`src/rtl/microwave_ctrl.sv`:
```
// Microwave sequencing controller: BCD cook-time entry, countdown, magnetron gating.
// Optional door interlock is compiled in with `define MW_DOOR_INTERLOCK_EN.
module microwave_ctrl #(
    parameter int unsigned DONE_TICKS = 3
) (
    input  logic       clk,
    input  logic       clearn,
    input  logic [3:0] D,
    input  logic       loadn,
    input  logic       pgt_1hz,
    input  logic       startn,
    input  logic       stopn,
    input  logic       door_closed,
    output logic       enablen,
    output logic [3:0] min_ones,
    output logic [3:0] sec_tens,
    output logic [3:0] sec_ones,
    output logic       mag_on,
    output logic       done
);

    typedef enum logic [2:0] {
        S_IDLE,
        S_ENTRY,
        S_COOK,
        S_PAUSE,
        S_DONE
    } state_t;

    localparam logic [3:0] DONE_LAST = 4'(DONE_TICKS - 1);
    // Bit order {stopn, startn, pgt_1hz, loadn}; active-low buttons idle high.
    localparam logic [3:0] SYNC_RST = 4'b1110;

    state_t     state_q, state_d;
    logic [3:0] min_q, min_d;
    logic [3:0] ten_q, ten_d;
    logic [3:0] one_q, one_d;
    logic [3:0] cnt_q, cnt_d;
    logic [2:0] mask_q, mask_d;
    logic [3:0] sync1_q, sync1_d;
    logic [3:0] sync2_q, sync2_d;
    logic [3:0] prev_q, prev_d;

    logic key_ev, tick_ev, start_ev, stop_ev;
    logic ilk_ok;
    logic time_nz;
    logic at_one_sec;

`ifdef MW_DOOR_INTERLOCK_EN
    logic door_s1_q, door_s2_q;

    always_ff @(posedge clk or negedge clearn) begin
        if (!clearn) begin
            door_s1_q <= 1'b0;
            door_s2_q <= 1'b0;
        end else begin
            door_s1_q <= door_closed;
            door_s2_q <= door_s1_q;
        end
    end

    assign ilk_ok = door_s2_q;
`else
    logic unused_door;
    assign unused_door = door_closed;
    assign ilk_ok      = 1'b1;
`endif

    function automatic logic sel_div(input state_t s);
        return (s == S_COOK) || (s == S_PAUSE) || (s == S_DONE);
    endfunction

    assign key_ev     = prev_q[0] & ~sync2_q[0];
    assign tick_ev    = ~prev_q[1] & sync2_q[1] & (mask_q == 3'd0);
    assign start_ev   = prev_q[2] & ~sync2_q[2];
    assign stop_ev    = prev_q[3] & ~sync2_q[3];
    assign time_nz    = |{min_q, ten_q, one_q};
    assign at_one_sec = ({min_q, ten_q, one_q} == 12'h001);

    always_ff @(posedge clk or negedge clearn) begin
        if (!clearn) begin
            state_q <= S_IDLE;
            min_q   <= 4'd0;
            ten_q   <= 4'd0;
            one_q   <= 4'd0;
            cnt_q   <= 4'd0;
            mask_q  <= 3'd0;
            sync1_q <= SYNC_RST;
            sync2_q <= SYNC_RST;
            prev_q  <= SYNC_RST;
        end else begin
            state_q <= state_d;
            min_q   <= min_d;
            ten_q   <= ten_d;
            one_q   <= one_d;
            cnt_q   <= cnt_d;
            mask_q  <= mask_d;
            sync1_q <= sync1_d;
            sync2_q <= sync2_d;
            prev_q  <= prev_d;
        end
    end

    always_comb begin
        state_d = state_q;
        min_d   = min_q;
        ten_d   = ten_q;
        one_d   = one_q;
        cnt_d   = cnt_q;
        mask_d  = (mask_q != 3'd0) ? mask_q - 3'd1 : 3'd0;
        sync1_d = {stopn, startn, pgt_1hz, loadn};
        sync2_d = sync1_q;
        prev_d  = sync2_q;

        case (state_q)
            S_IDLE, S_ENTRY: begin
                if (stop_ev) begin
                    state_d = S_IDLE;
                    min_d   = 4'd0;
                    ten_d   = 4'd0;
                    one_d   = 4'd0;
                end else if (start_ev) begin
                    if (time_nz && ilk_ok) begin
                        state_d = S_COOK;
                    end
                end else if (key_ev && (D <= 4'd9) && (one_q <= 4'd5)) begin
                    state_d = S_ENTRY;
                    min_d   = ten_q;
                    ten_d   = one_q;
                    one_d   = D;
                end
            end
            S_COOK: begin
                if (stop_ev || !ilk_ok) begin
                    state_d = S_PAUSE;
                end else if (tick_ev) begin
                    if (one_q != 4'd0) begin
                        one_d = one_q - 4'd1;
                    end else begin
                        one_d = 4'd9;
                        if (ten_q != 4'd0) begin
                            ten_d = ten_q - 4'd1;
                        end else begin
                            ten_d = 4'd5;
                            min_d = min_q - 4'd1;
                        end
                    end
                    if (at_one_sec) begin
                        state_d = S_DONE;
                        cnt_d   = 4'd0;
                    end
                end
            end
            S_PAUSE: begin
                if (stop_ev) begin
                    state_d = S_IDLE;
                    min_d   = 4'd0;
                    ten_d   = 4'd0;
                    one_d   = 4'd0;
                end else if (start_ev && ilk_ok) begin
                    state_d = S_COOK;
                end
            end
            S_DONE: begin
                if (stop_ev) begin
                    state_d = S_IDLE;
                    cnt_d   = 4'd0;
                end else if (tick_ev) begin
                    if (cnt_q == DONE_LAST) begin
                        state_d = S_IDLE;
                        cnt_d   = 4'd0;
                    end else begin
                        cnt_d = cnt_q + 4'd1;
                    end
                end
            end
            default: state_d = S_IDLE;
        endcase

        // The encoder mux glitches while switching to the divider; hide those edges.
        if (!sel_div(state_q) && sel_div(state_d)) begin
            mask_d = 3'd4;
        end
    end

    always_comb begin
        enablen  = sel_div(state_q);
        mag_on   = (state_q == S_COOK);
        done     = (state_q == S_DONE);
        min_ones = min_q;
        sec_tens = ten_q;
        sec_ones = one_q;
    end

endmodule

```
`config.mk`:
```
export PLATFORM = asap7
export DESIGN_NAME = microwave_ctrl
export DESIGN_NICKNAME = d
export VERILOG_FILES = /design/src/rtl/microwave_ctrl.sv
export SDC_FILE = /design/constraint.sdc
export NUM_CORES = 1
export LEC_CHECK = 0
export BUFFER_PORTS_ARGS = -buffer_cell BUFx2_ASAP7_75t_R
export CORE_ASPECT_RATIO = 0.7
export CORE_MARGIN = 1
export CORE_UTILIZATION = 55
export CORNER = TC
export DETAILED_ROUTE_END_ITERATION = 16
export PLACE_DENSITY = 0.75
export SKIP_LAST_GASP = 1
export SYNTH_ARGS = -nofsm -noshare
export SYNTH_HDL_FRONTEND = slang
export SYNTH_SLANG_ARGS = --single-unit
```
`constraint.sdc`:
```
# times in ps, capacitances in fF
create_clock -name clk -period 410 [get_ports clk]
set_clock_uncertainty 10 [all_clocks]
set_input_delay 102.5 -clock clk [delete_from_list [all_inputs] [get_ports clk]]
set_output_delay 102.5 -clock clk [all_outputs]
set_load 1 [all_outputs]
```
==> flow_summary_export.csv, run 1 <==
group,metric,value,unit
synth,syn_area,27.4,um^2
routing,wire_per_inst,1.66,um
sta,rsz0062_at_grt,"no",
placement,dp_cells,285,
placement,portBuffers,24,
power,p_int,239,uW
sta,max_slew_margin,0.502,
power,switching_share_of_power,0.461,
routing,detailedRoute.firstIterationViolations,31,
clock_network,clkSinkCount,34,
synth,synth_instances,189,
global_routing,globalRouteTotalUtil,0.0788,
routing,avgViaCountPerCell,6.64,
clock_network,post_cts.resized_instances,0,
die,design.core.area,47.5,um^2
sta,timing_worst_slew_pin_value,159,ps
setup_path,crit-reg2reg-capture,"min_ones[0]",
clock_network,holdBufCountCts,0,
setup_path,timing.setup.critical_path_class,"flip-flop to output port",
final_layout,share_of_layout_cells_above_drive_strength_1,0.259,
final_layout,area_delta_synth_final,16.9,%
setup_path,setup.reg_to_reg.worst_slack,72,ps
clock_network,tritoncts,"done",
sta,report.final.setup_viol,0,
setup_path,startpoint_type,"flip-flop",
placement,place.detailed.hpwl,378,um
power,combPwrFrac,0.570,
die,dieHeight,7.90,um
die,chipWidth,10.4,um
synth,ys_async_sr_fraction,1.00,
sta,shortest_clock_period_the_worst_path_allows_after_layout,369,ps
final_layout,insertedDiodeCount,0,
worst_hold_path,worst_hold_path.num_cells,1,
die,io_pins,26,
setup_path,crit_start,"state_q[0]",
setup_path,critPathArrivalTime,256,ps
routing,route.vias.total,1945,
power,design_power_total,443,uW
sta,setup_tns,0,ps
synth,dominantRegCellSynth,"DFFASRHQNx1_ASAP7_75t_R",
synth,yosysSeqAreaShare,0.471,
setup_path,regToRegStartpoint,"state_q[0]",
sta,final_min_period_over_clock_period,0.899,
synth,synthesis.area_per_instance,0.145,um^2
placement,gp_routability_congestion,0.526,
power,peakVddDrop,4220,uV
power,clock_power_share,0.119,
synth,synth-seq-cells,34,
sta,timing.final.max_slew_violations,0,
setup_path,worst_setup_path_end_kind,"output port",
setup_path,critical_path.endpoint,"mag_on",
clock_network,clkTransAtPathRegs,35,ps
setup_path,timing.reg2reg.worst_path_depth,7,
sta,finalHoldViolCount,0,
clock_network,clockBufferDepth,2,
final_layout,final-instance-count-excl-fill,293,
clock_network,clockRootBuffer,"BUFx2_ASAP7_75t_R",
clock_network,insertion_delay,54,ps
power,sequential_share_of_power,0.312,
routing,drt_pre_antenna_iters,3,
global_routing,wire_length_of_the_first_global_routing_pass,817,um
synth,yosys.cell_types.count,31,
clock_network,cts_setup_buffers,0,
routing,residual_drc_count,0,
clock_network,cts.htree.levels,2,
synth,yosys_warnings,1,
power,static-leakage-power,20.4,nW
sta,max_clock_freq,2710,MHz
routing,detail-route-antenna-nets,0,
die,total_die_area,82.5,um^2
outcome,result_of_the_run,"completed",
global_routing,number_of_global_route_vias_before_repair,1801,
power,p_sw,205,uW
global_routing,largest_net_degree_at_the_start_of_global_routing,35,
worst_hold_path,timing.hold.worst.class,"primary input to flip-flop",
die,placement_rows,21,
setup_path,worst-endpoint-required,298,ps
global_routing,globalRoute.totalOverflow,0,
flow_run,maximum_capacitance_violations,0,
final_layout,nets,261,
routing,route.final.wire_length,485,um
clock_network,tritoncts.num_buffers,5,
die,initial_utilization,0.577,
power,power.density_cell_area,13900,mW/mm^2
setup_path,worst-path-max-fanout,7,
## power by group through the flow
| stage | logic [mW] | registers (mW) | clock network [mW] |
|---|---|---|---|
| 2_1_floorplan | 0.219 | 0.134 | 0 |
| 3_3_place_gp | 0.251 | 0.140 | 0 |
| 3_5_place_dp | 0.252 | 0.141 | 0 |
| 4_1_cts | 0.253 | 0.138 | 0.0531 |
| 5_1_grt | 0.265 | 0.140 | 0.0559 |
| 6_report | 0.253 | 0.138 | 0.0526 |
## synth_stat cells, types with 2 or more instances
master	count	area share
INVx4_ASAP7_75t_R	2	0.0064
AO32x1_ASAP7_75t_R	3	0.013
OA21x2_ASAP7_75t_R	12	0.045
AND5x1_ASAP7_75t_R	4	0.017
AOI22x1_ASAP7_75t_R	4	0.021
AO221x1_ASAP7_75t_R	3	0.016
OR2x2_ASAP7_75t_R	2	0.0064
NOR2x1_ASAP7_75t_R	8	0.026
NAND2x1_ASAP7_75t_R	9	0.029
AO22x2_ASAP7_75t_R	2	0.011
AND4x1_ASAP7_75t_R	8	0.030
INVx1_ASAP7_75t_R	33	0.053
AOI21x1_ASAP7_75t_R	9	0.038
OR3x1_ASAP7_75t_R	4	0.013
OR3x2_ASAP7_75t_R	2	0.0075
BUFx2_ASAP7_75t_R	2	0.0053
AOI221x1_ASAP7_75t_R	3	0.022
OR4x1_ASAP7_75t_R	3	0.011
OAI21x1_ASAP7_75t_R	2	0.0085
BUFx6f_ASAP7_75t_R	3	0.016
AO21x1_ASAP7_75t_R	13	0.042
XNOR2x2_ASAP7_75t_R	2	0.012
AND3x1_ASAP7_75t_R	8	0.026
DFFASRHQNx1_ASAP7_75t_R	34	0.47
AND2x2_ASAP7_75t_R	7	0.022
OAI22x1_ASAP7_75t_R	2	0.011
## per-stage QoR
step	setup WS (ps)	cell area [um^2]	util	hold slack (ps)
after floorplan	106	28.8	-	36.6
after global placement	70.7	31.4	0.661	37.1
after detailed placement	70.7	31.4	0.661	38.0
after CTS	41.4	32.0	0.674	32.1
after global routing	32.3	32.0	0.674	28.2
final	41.2	32.0	0.674	32.8
## per-layer routing
metal,wire length [um],vias up,global-route usage
M1,-,745,-
M2,186,1065,0.180
M3,232,111,0.152
M4,51,24,0.0311
M5,16,0,0.0250
M6,0,0,0
M7,0,-,0
## cells by family after synthesis
logic type / after synthesis / share of synthesized area
AND/OR/NAND/NOR: 58 / 0.202
flip-flops: 34 / 0.471
AO/OA/AOI/OAI: 54 / 0.233
XOR/XNOR: 2 / 0.0117
buffers and inverters: 40 / 0.0804
other: 1 / 0.00160
## how the worst min path moves through the flow
stage                from          to  slack, ps
6_report            stopn  sync1_q[3]         33
3_5_place_dp   sync1_q[2]   prev_d[2]         38
4_1_cts             stopn  sync1_q[3]         32
5_1_grt             stopn  sync1_q[3]         28
3_3_place_gp   sync1_q[1]   prev_d[1]         37
2_1_floorplan  sync1_q[0]   prev_d[0]         37
## sequential cells by signal, indices dropped and copies added (netlist names)
register  flops
prev_d        4
state_q       3
cnt_q         4
sec_ones      4
mask_q        3
sync1_q       4
min_ones      4
prev_q        4
sec_tens      4
## cell usage in the layout (no fill, tap or decap), types with 2 or more instances in the layout
cell	netlist	routed
AND2x2_ASAP7_75t_R	7	7
AND3x1_ASAP7_75t_R	8	8
AND4x1_ASAP7_75t_R	8	8
AND5x1_ASAP7_75t_R	4	4
AO21x1_ASAP7_75t_R	13	13
AO221x1_ASAP7_75t_R	3	3
AO22x2_ASAP7_75t_R	2	2
AO32x1_ASAP7_75t_R	3	3
AOI21x1_ASAP7_75t_R	9	9
AOI221x1_ASAP7_75t_R	3	3
AOI22x1_ASAP7_75t_R	4	4
BUFx2_ASAP7_75t_R	2	29
BUFx3_ASAP7_75t_R	0	2
DFFASRHQNx1_ASAP7_75t_R	34	34
INVx1_ASAP7_75t_R	33	33
INVx3_ASAP7_75t_R	0	2
INVx4_ASAP7_75t_R	2	2
NAND2x1_ASAP7_75t_R	9	9
NOR2x1_ASAP7_75t_R	8	8
OA21x2_ASAP7_75t_R	12	12
OAI21x1_ASAP7_75t_R	2	2
OAI22x1_ASAP7_75t_R	2	2
OR2x2_ASAP7_75t_R	2	2
OR3x1_ASAP7_75t_R	4	4
OR3x2_ASAP7_75t_R	2	2
OR4x1_ASAP7_75t_R	3	3
TIEHIx1_ASAP7_75t_R	1	34
XNOR2x2_ASAP7_75t_R	2	2
## final cells by class
class / instances / area, um^2
Clock buffer: 5 / 0.365
Clock inverter: 3 / 0.248
Fill cell: 280 / 15.5
Inverter: 35 / 1.62
Multi-Input combinational cell: 114 / 12.2
Sequential cell: 34 / 12.9
Tap cell: 42 / 1.22
Tie cell: 34 / 1.49
Timing Repair Buffer: 26 / 1.92
## critical path, cell delays in order (launching register included)
cell	delay, ps
DFFASRHQNx1_ASAP7_75t_R	74
INVx1_ASAP7_75t_R	20
OR3x1_ASAP7_75t_R	58
INVx4_ASAP7_75t_R	25
BUFx2_ASAP7_75t_R	24
Power figures use the tool's default switching activity.
==> run 2: changes to the inputs <==
--- a/config.mk
+++ b/config.mk
@@ -5,13 +5,13 @@
 export SDC_FILE = /design/constraint.sdc
 export NUM_CORES = 1
 export LEC_CHECK = 0
-export BUFFER_PORTS_ARGS = -buffer_cell BUFx2_ASAP7_75t_R
 export CORE_ASPECT_RATIO = 0.7
 export CORE_MARGIN = 1
 export CORE_UTILIZATION = 55
 export CORNER = TC
 export DETAILED_ROUTE_END_ITERATION = 16
-export PLACE_DENSITY = 0.75
+export DONT_BUFFER_PORTS = 1
+export PLACE_DENSITY = 0.7
 export SKIP_LAST_GASP = 1
 export SYNTH_ARGS = -nofsm -noshare
 export SYNTH_HDL_FRONTEND = slang
==> run 2 against run 1 <==
  * Sequential share of layout area increased by 2.2 points
  * Combinational power is 8.3% lower
  * Cell count fell by 8.5%
  * First-iteration DRC count unchanged
  * Worst hold slack got worse by 24 ps
  * Critical path type unchanged
  * Largest cell class unchanged
  * Largest power group unchanged
==> flow_summary_export.csv, run 2 (synthesis results as in run 1) <==
group,metric,value,unit
outcome,result_of_the_run,"completed",
clock_network,clkTransAtPathRegs,33,ps
global_routing,globalRoute.totalOverflow,0,
routing,detail-route-antenna-nets,0,
clock_network,cts.htree.levels,2,
clock_network,tritoncts,"done",
setup_path,startpoint_type,"flip-flop",
clock_network,holdBufCountCts,0,
worst_hold_path,timing.hold.worst.class,"primary input to asynchronous set/reset pin",
die,placement_rows,21,
global_routing,largest_net_degree_at_the_start_of_global_routing,35,
final_layout,final-instance-count-excl-fill,268,
clock_network,cts_setup_buffers,0,
sta,timing.final.max_slew_violations,0,
die,initial_utilization,0.577,
power,power.density_cell_area,14300,mW/mm^2
final_layout,nets,236,
sta,finalHoldViolCount,0,
routing,route.final.wire_length,475,um
routing,m3_length,220,um
sta,rsz0062_at_grt,"no",
die,design.core.area,47.5,um^2
global_routing,globalRouteTotalUtil,0.0776,
sta,max_slew_margin,0.727,
clock_network,insertion_delay,52,ps
routing,drt-m2-wl,175,um
final_layout,area_delta_synth_final,10.9,%
final_layout,most-common-layout-cells,"DFFASRHQNx1_ASAP7_75t_R, TIEHIx1_ASAP7_75t_R, INVx1_ASAP7_75t_R, AO21x1_ASAP7_75t_R, OA21x2_ASAP7_75t_R",
placement,dp_slack,73.9,ps
global_routing,number_of_global_route_vias_before_repair,1695,
routing,drt_pre_antenna_iters,2,
placement,gp_routability_congestion,0.559,
final_layout,insertedDiodeCount,0,
clock_network,clockBufferDepth,2,
die,io_pins,26,
routing,residual_drc_count,0,
global_routing,wire_length_of_the_first_global_routing_pass,796,um
clock_network,clockRootBuffer,"BUFx2_ASAP7_75t_R",
placement,dp_cells,260,
sta,setup_tns,0,ps
die,chipWidth,10.4,um
routing,route.vias.total,1829,
setup_path,timing.setup.critical_path_class,"flip-flop to output port",
setup_path,worst-endpoint-required,298,ps
clock_network,tritoncts.num_buffers,5,
power,static-leakage-power,18.6,nW
setup_path,worst-path-max-fanout,14,
placement,place.detailed.hpwl,373,um
sta,shortest_clock_period_the_worst_path_allows_after_layout,396,ps
placement,portBuffers,0,
final_layout,fillerInstances,249,
routing,avgViaCountPerCell,6.82,
clock_network,post_cts.resized_instances,0,
sta,report.final.setup_viol,0,
power,peakVddDrop,4400,uV
sta,max_clock_freq,2520,MHz
placement,cell_area_after_placement,29.6,um^2
final_layout,final_area,30.4,um^2
routing,detailedRoute.firstIterationViolations,31,
routing,m4WireLength,56,um
die,total_die_area,82.5,um^2
setup_path,worst_setup_path_end_kind,"output port",
final_layout,share_of_layout_cells_above_drive_strength_1,0.177,
sta,timing_worst_slew_pin_value,87.4,ps
sta,final_min_period_over_clock_period,0.966,
sta,layout_setup_ws,13.9,ps
flow_run,maximum_capacitance_violations,0,
clock_network,clkSinkCount,34,
routing,wire_per_inst,1.77,um
die,dieHeight,7.90,um
setup_path,critPathArrivalTime,284,ps
run 2: cell count changes in the layout (fill, tap and decap cells not counted):
cell and change:
INVx3_ASAP7_75t_R -2, BUFx10_ASAP7_75t_R +1, INVx5_ASAP7_75t_R -1, BUFx2_ASAP7_75t_R -23
BUFx8_ASAP7_75t_R +1, BUFx3_ASAP7_75t_R -1
run 2: where the power goes:
group | leakage, nW | total (mW) | internal [mW] | switching (mW)
Combinational | 11.9 | 0.232 | 0.0981 | 0.134
Clock | 0.955 | 0.0651 | 0.0331 | 0.0320
Sequential | 5.71 | 0.138 | 0.110 | 0.0282
run 2: worst max-delay path: stages, from the launching register on:
cell	delay, ps
DFFASRHQNx1_ASAP7_75t_R	98
INVx4_ASAP7_75t_R	15
OR3x1_ASAP7_75t_R	59
INVx4_ASAP7_75t_R	19
BUFx3_ASAP7_75t_R	36
run 2: worst paths after layout:
kind / slack, ps / to / startpoint / cells past startpoint
max in group asynchronous: 353 / prev_q[1] / clearn / 0
worst min register to register: 35 / prev_d[1] / sync1_q[1] / 1
worst min-delay path: 9 / prev_q[2] / clearn / 0
worst max register to register: 62 / min_ones[0] / state_q[2] / 7
min in group clk: 20 / sync1_q[2] / startn / 0
worst max-delay path: 14 / mag_on / state_q[2] / 4
run 2: metal layers:
layer  share of wire  track usage  vias to the layer above
M6                 0            0                        0
M2              0.37        0.174                     1003
M5             0.044       0.0272                        0
M7                 0            0                        -
M3              0.46        0.151                      109
M1                 -            -                      696
M4              0.12       0.0301                       21
run 2: cell type report:
cell class / instances / area, um^2 / share of cell area
Clock buffer: 8 / 0.816 / 0.0269
Inverter: 35 / 1.62 / 0.0533
Multi-Input combinational cell: 114 / 12.2 / 0.403
Sequential cell: 34 / 12.9 / 0.424
Tap cell: 42 / 1.22 / 0.0403
Tie cell: 34 / 1.49 / 0.0490
Timing Repair Buffer: 1 / 0.0875 / 0.00288
run 2: stage by stage:
stage | power (mW) | util | hold WS [ps]
2_1_floorplan | 0.354 | - | 36.6
3_3_place_gp | 0.366 | 0.623 | 36.7
3_5_place_dp | 0.371 | 0.623 | 37.0
4_1_cts | 0.435 | 0.640 | 7.41
5_1_grt | 0.452 | 0.640 | 3.20
6_report | 0.435 | 0.640 | 8.75
==> run 3: changes to the inputs <==
--- a/config.mk
+++ b/config.mk
@@ -11,6 +11,7 @@
 export CORNER = TC
 export DETAILED_ROUTE_END_ITERATION = 16
 export DONT_BUFFER_PORTS = 1
+export HOLD_SLACK_MARGIN = 15.0
 export PLACE_DENSITY = 0.7
 export SKIP_LAST_GASP = 1
 export SYNTH_ARGS = -nofsm -noshare
==> run 3 against run 2 <==
  * Total power grew 0.59%
  * Sequential power is essentially flat
  * Non-clock buffer count grew 5
  * Sequential share of layout area shrank 0.50 points
  * Sequential cell count is the same
  * Utilization grew 0.77 points
  * Register-to-register slack is essentially flat
  * Maximum frequency is essentially flat
  * Clock-buffer cell count is the same
  * Critical path type unchanged
  * Largest power group unchanged
  * Highest routed layer unchanged
==> flow_summary_export.csv, run 3 (synthesis results as in run 1) <==
group,metric,value,unit
outcome,result_of_the_run,"completed",
worst_hold_path,timing.hold.worst.class,"flip-flop to flip-flop",
placement,place.detailed.hpwl,373,um
final_layout,finish.utilization,0.648,
final_layout,final_area,30.7,um^2
global_routing,wire_length_of_the_first_global_routing_pass,798,um
setup_path,startpoint_type,"flip-flop",
global_routing,largest_net_degree_at_the_start_of_global_routing,35,
clock_network,clkSinkCount,34,
routing,wire_per_inst,1.74,um
clock_network,tritoncts.num_buffers,5,
routing,top_signal_layer_used,"M5",
setup_path,worst_setup_path_end_kind,"output port",
sta,finalHoldViolCount,0,
power,peakVddDrop,4410,uV
final_layout,final-instance-count-excl-fill,273,
final_layout,most-common-layout-cells,"DFFASRHQNx1_ASAP7_75t_R, TIEHIx1_ASAP7_75t_R, INVx1_ASAP7_75t_R, AO21x1_ASAP7_75t_R, OA21x2_ASAP7_75t_R",
sta,setup_tns,0,ps
die,dieHeight,7.90,um
die,io_pins,26,
setup_path,setup.reg_to_reg.worst_slack,61,ps
power,p_sw,196,uW
placement,dp_cells,260,
routing,drt-m2-wl,174,um
flow_run,maximum_capacitance_violations,0,
power,sequential_share_of_power,0.315,
clock_network,clockBufferDepth,2,
final_layout,area_delta_synth_final,12.2,%
placement,dp_slack,73.9,ps
routing,avgViaCountPerCell,6.81,
global_routing,number_of_global_route_vias_before_repair,1694,
setup_path,worst-endpoint-required,298,ps
final_layout,insertedDiodeCount,0,
final_layout,share_of_layout_cells_above_drive_strength_1,0.195,
sta,layout_setup_ws,13.7,ps
routing,residual_drc_count,0,
power,combPwrFrac,0.536,
power,clock_power_share,0.149,
die,total_die_area,82.5,um^2
power,switching_share_of_power,0.448,
sta,max_slew_margin,0.492,
power,p_int,241,uW
die,placement_rows,21,
setup_path,critical_path.slowest_cell,"DFFASRHQNx1_ASAP7_75t_R",
power,static-leakage-power,18.9,nW
die,chipWidth,10.4,um
setup_path,critical_path.most_common_cell,"INVx4_ASAP7_75t_R",
clock_network,tritoncts,"done",
routing,m4WireLength,55,um
power,power.density_cell_area,14200,mW/mm^2
routing,m3_length,222,um
routing,route.vias.total,1858,
sta,final_min_period_over_clock_period,0.967,
placement,cell_area_after_placement,29.6,um^2
sta,shortest_clock_period_the_worst_path_allows_after_layout,396,ps
routing,detail-route-antenna-nets,0,
routing,detailedRoute.firstIterationViolations,25,
die,design.core.area,47.5,um^2
routing,drt_pre_antenna_iters,2,
sta,hold_slack,35.4,ps
sta,report.final.setup_viol,0,
routing,route.final.wire_length,475,um
placement,portBuffers,0,
setup_path,cp_slowest_stage_delay,98,ps
sta,timing_worst_slew_pin_value,163,ps
setup_path,critPathArrivalTime,284,ps
final_layout,nets,241,
sta,rsz0062_at_grt,"no",
die,initial_utilization,0.577,
setup_path,timing.setup.critical_path_class,"flip-flop to output port",
sta,max_clock_freq,2520,MHz
global_routing,globalRoute.totalOverflow,0,
clock_network,cts.htree.levels,2,
power,design_power_total,437,uW
setup_path,worst-path-max-fanout,14,
sta,timing.final.max_slew_violations,0,
clock_network,clkTransAtPathRegs,33,ps
clock_network,insertion_delay,52,ps
setup_path,critical_path.cell_chain,"INVx4, OR3x1, INVx4, BUFx3",
global_routing,globalRouteTotalUtil,0.0777,
placement,gp_routability_congestion,0.559,
clock_network,post_cts.resized_instances,0,
clock_network,clockRootBuffer,"BUFx2_ASAP7_75t_R",
-- run 3: changes by cell type in the layout (fill, tap and decap cells not counted) --
cell,before,now
BUFx2_ASAP7_75t_R,6,11
-- run 3: metal layers --
| metal | up-vias | track usage |
|---|---|---|
| M7 | - | 0 |
| M6 | 0 | 0 |
| M5 | 0 | 0.0288 |
| M4 | 21 | 0.0301 |
| M3 | 120 | 0.152 |
| M2 | 1011 | 0.172 |
| M1 | 706 | - |
-- run 3: timing repair --
item                                   CTS  global route
hold buffers                             1             4
setup buffers                            0             0
endpoints found under the hold margin   34             4
-- run 3: path summary, 6_finish.rpt --
| path | startpoint | end | depth (start not counted) |
|---|---|---|---|
| setup / recovery | state_q[2] | mag_on | 4 |
| hold / removal | sync1_q[1] | prev_d[1] | 1 |
| setup reg to reg | state_q[2] | min_ones[0] | 7 |
| hold reg to reg | sync1_q[1] | prev_d[1] | 1 |
| max in group asynchronous | clearn | prev_q[1] | 1 |
| min in group asynchronous | clearn | prev_d[0] | 1 |
-- run 3: final cells by class --
class	instances	area, um^2
Sequential cell	34	12.9
Tie cell	34	1.49
Clock buffer	8	0.816
Tap cell	42	1.22
Fill cell	248	16.7
Multi-Input combinational cell	114	12.2
Timing Repair Buffer	6	0.452
Inverter	35	1.62
-- run 3: power groups by stage --
stage	logic (mW)	clock network, mW	registers [mW]
after floorplan	0.219	0	0.134
after global placement	0.226	0	0.140
after detailed placement	0.231	0	0.140
after CTS	0.234	0.0657	0.138
after global routing	0.246	0.0687	0.140
final	0.234	0.0652	0.138
-- run 3: worst max-delay path: cells and delay by family, from the launching register on --
family                 cells  cell delay, ps
AND/OR/NAND/NOR            1              59
buffers and inverters      3              70
flip-flops                 1              98
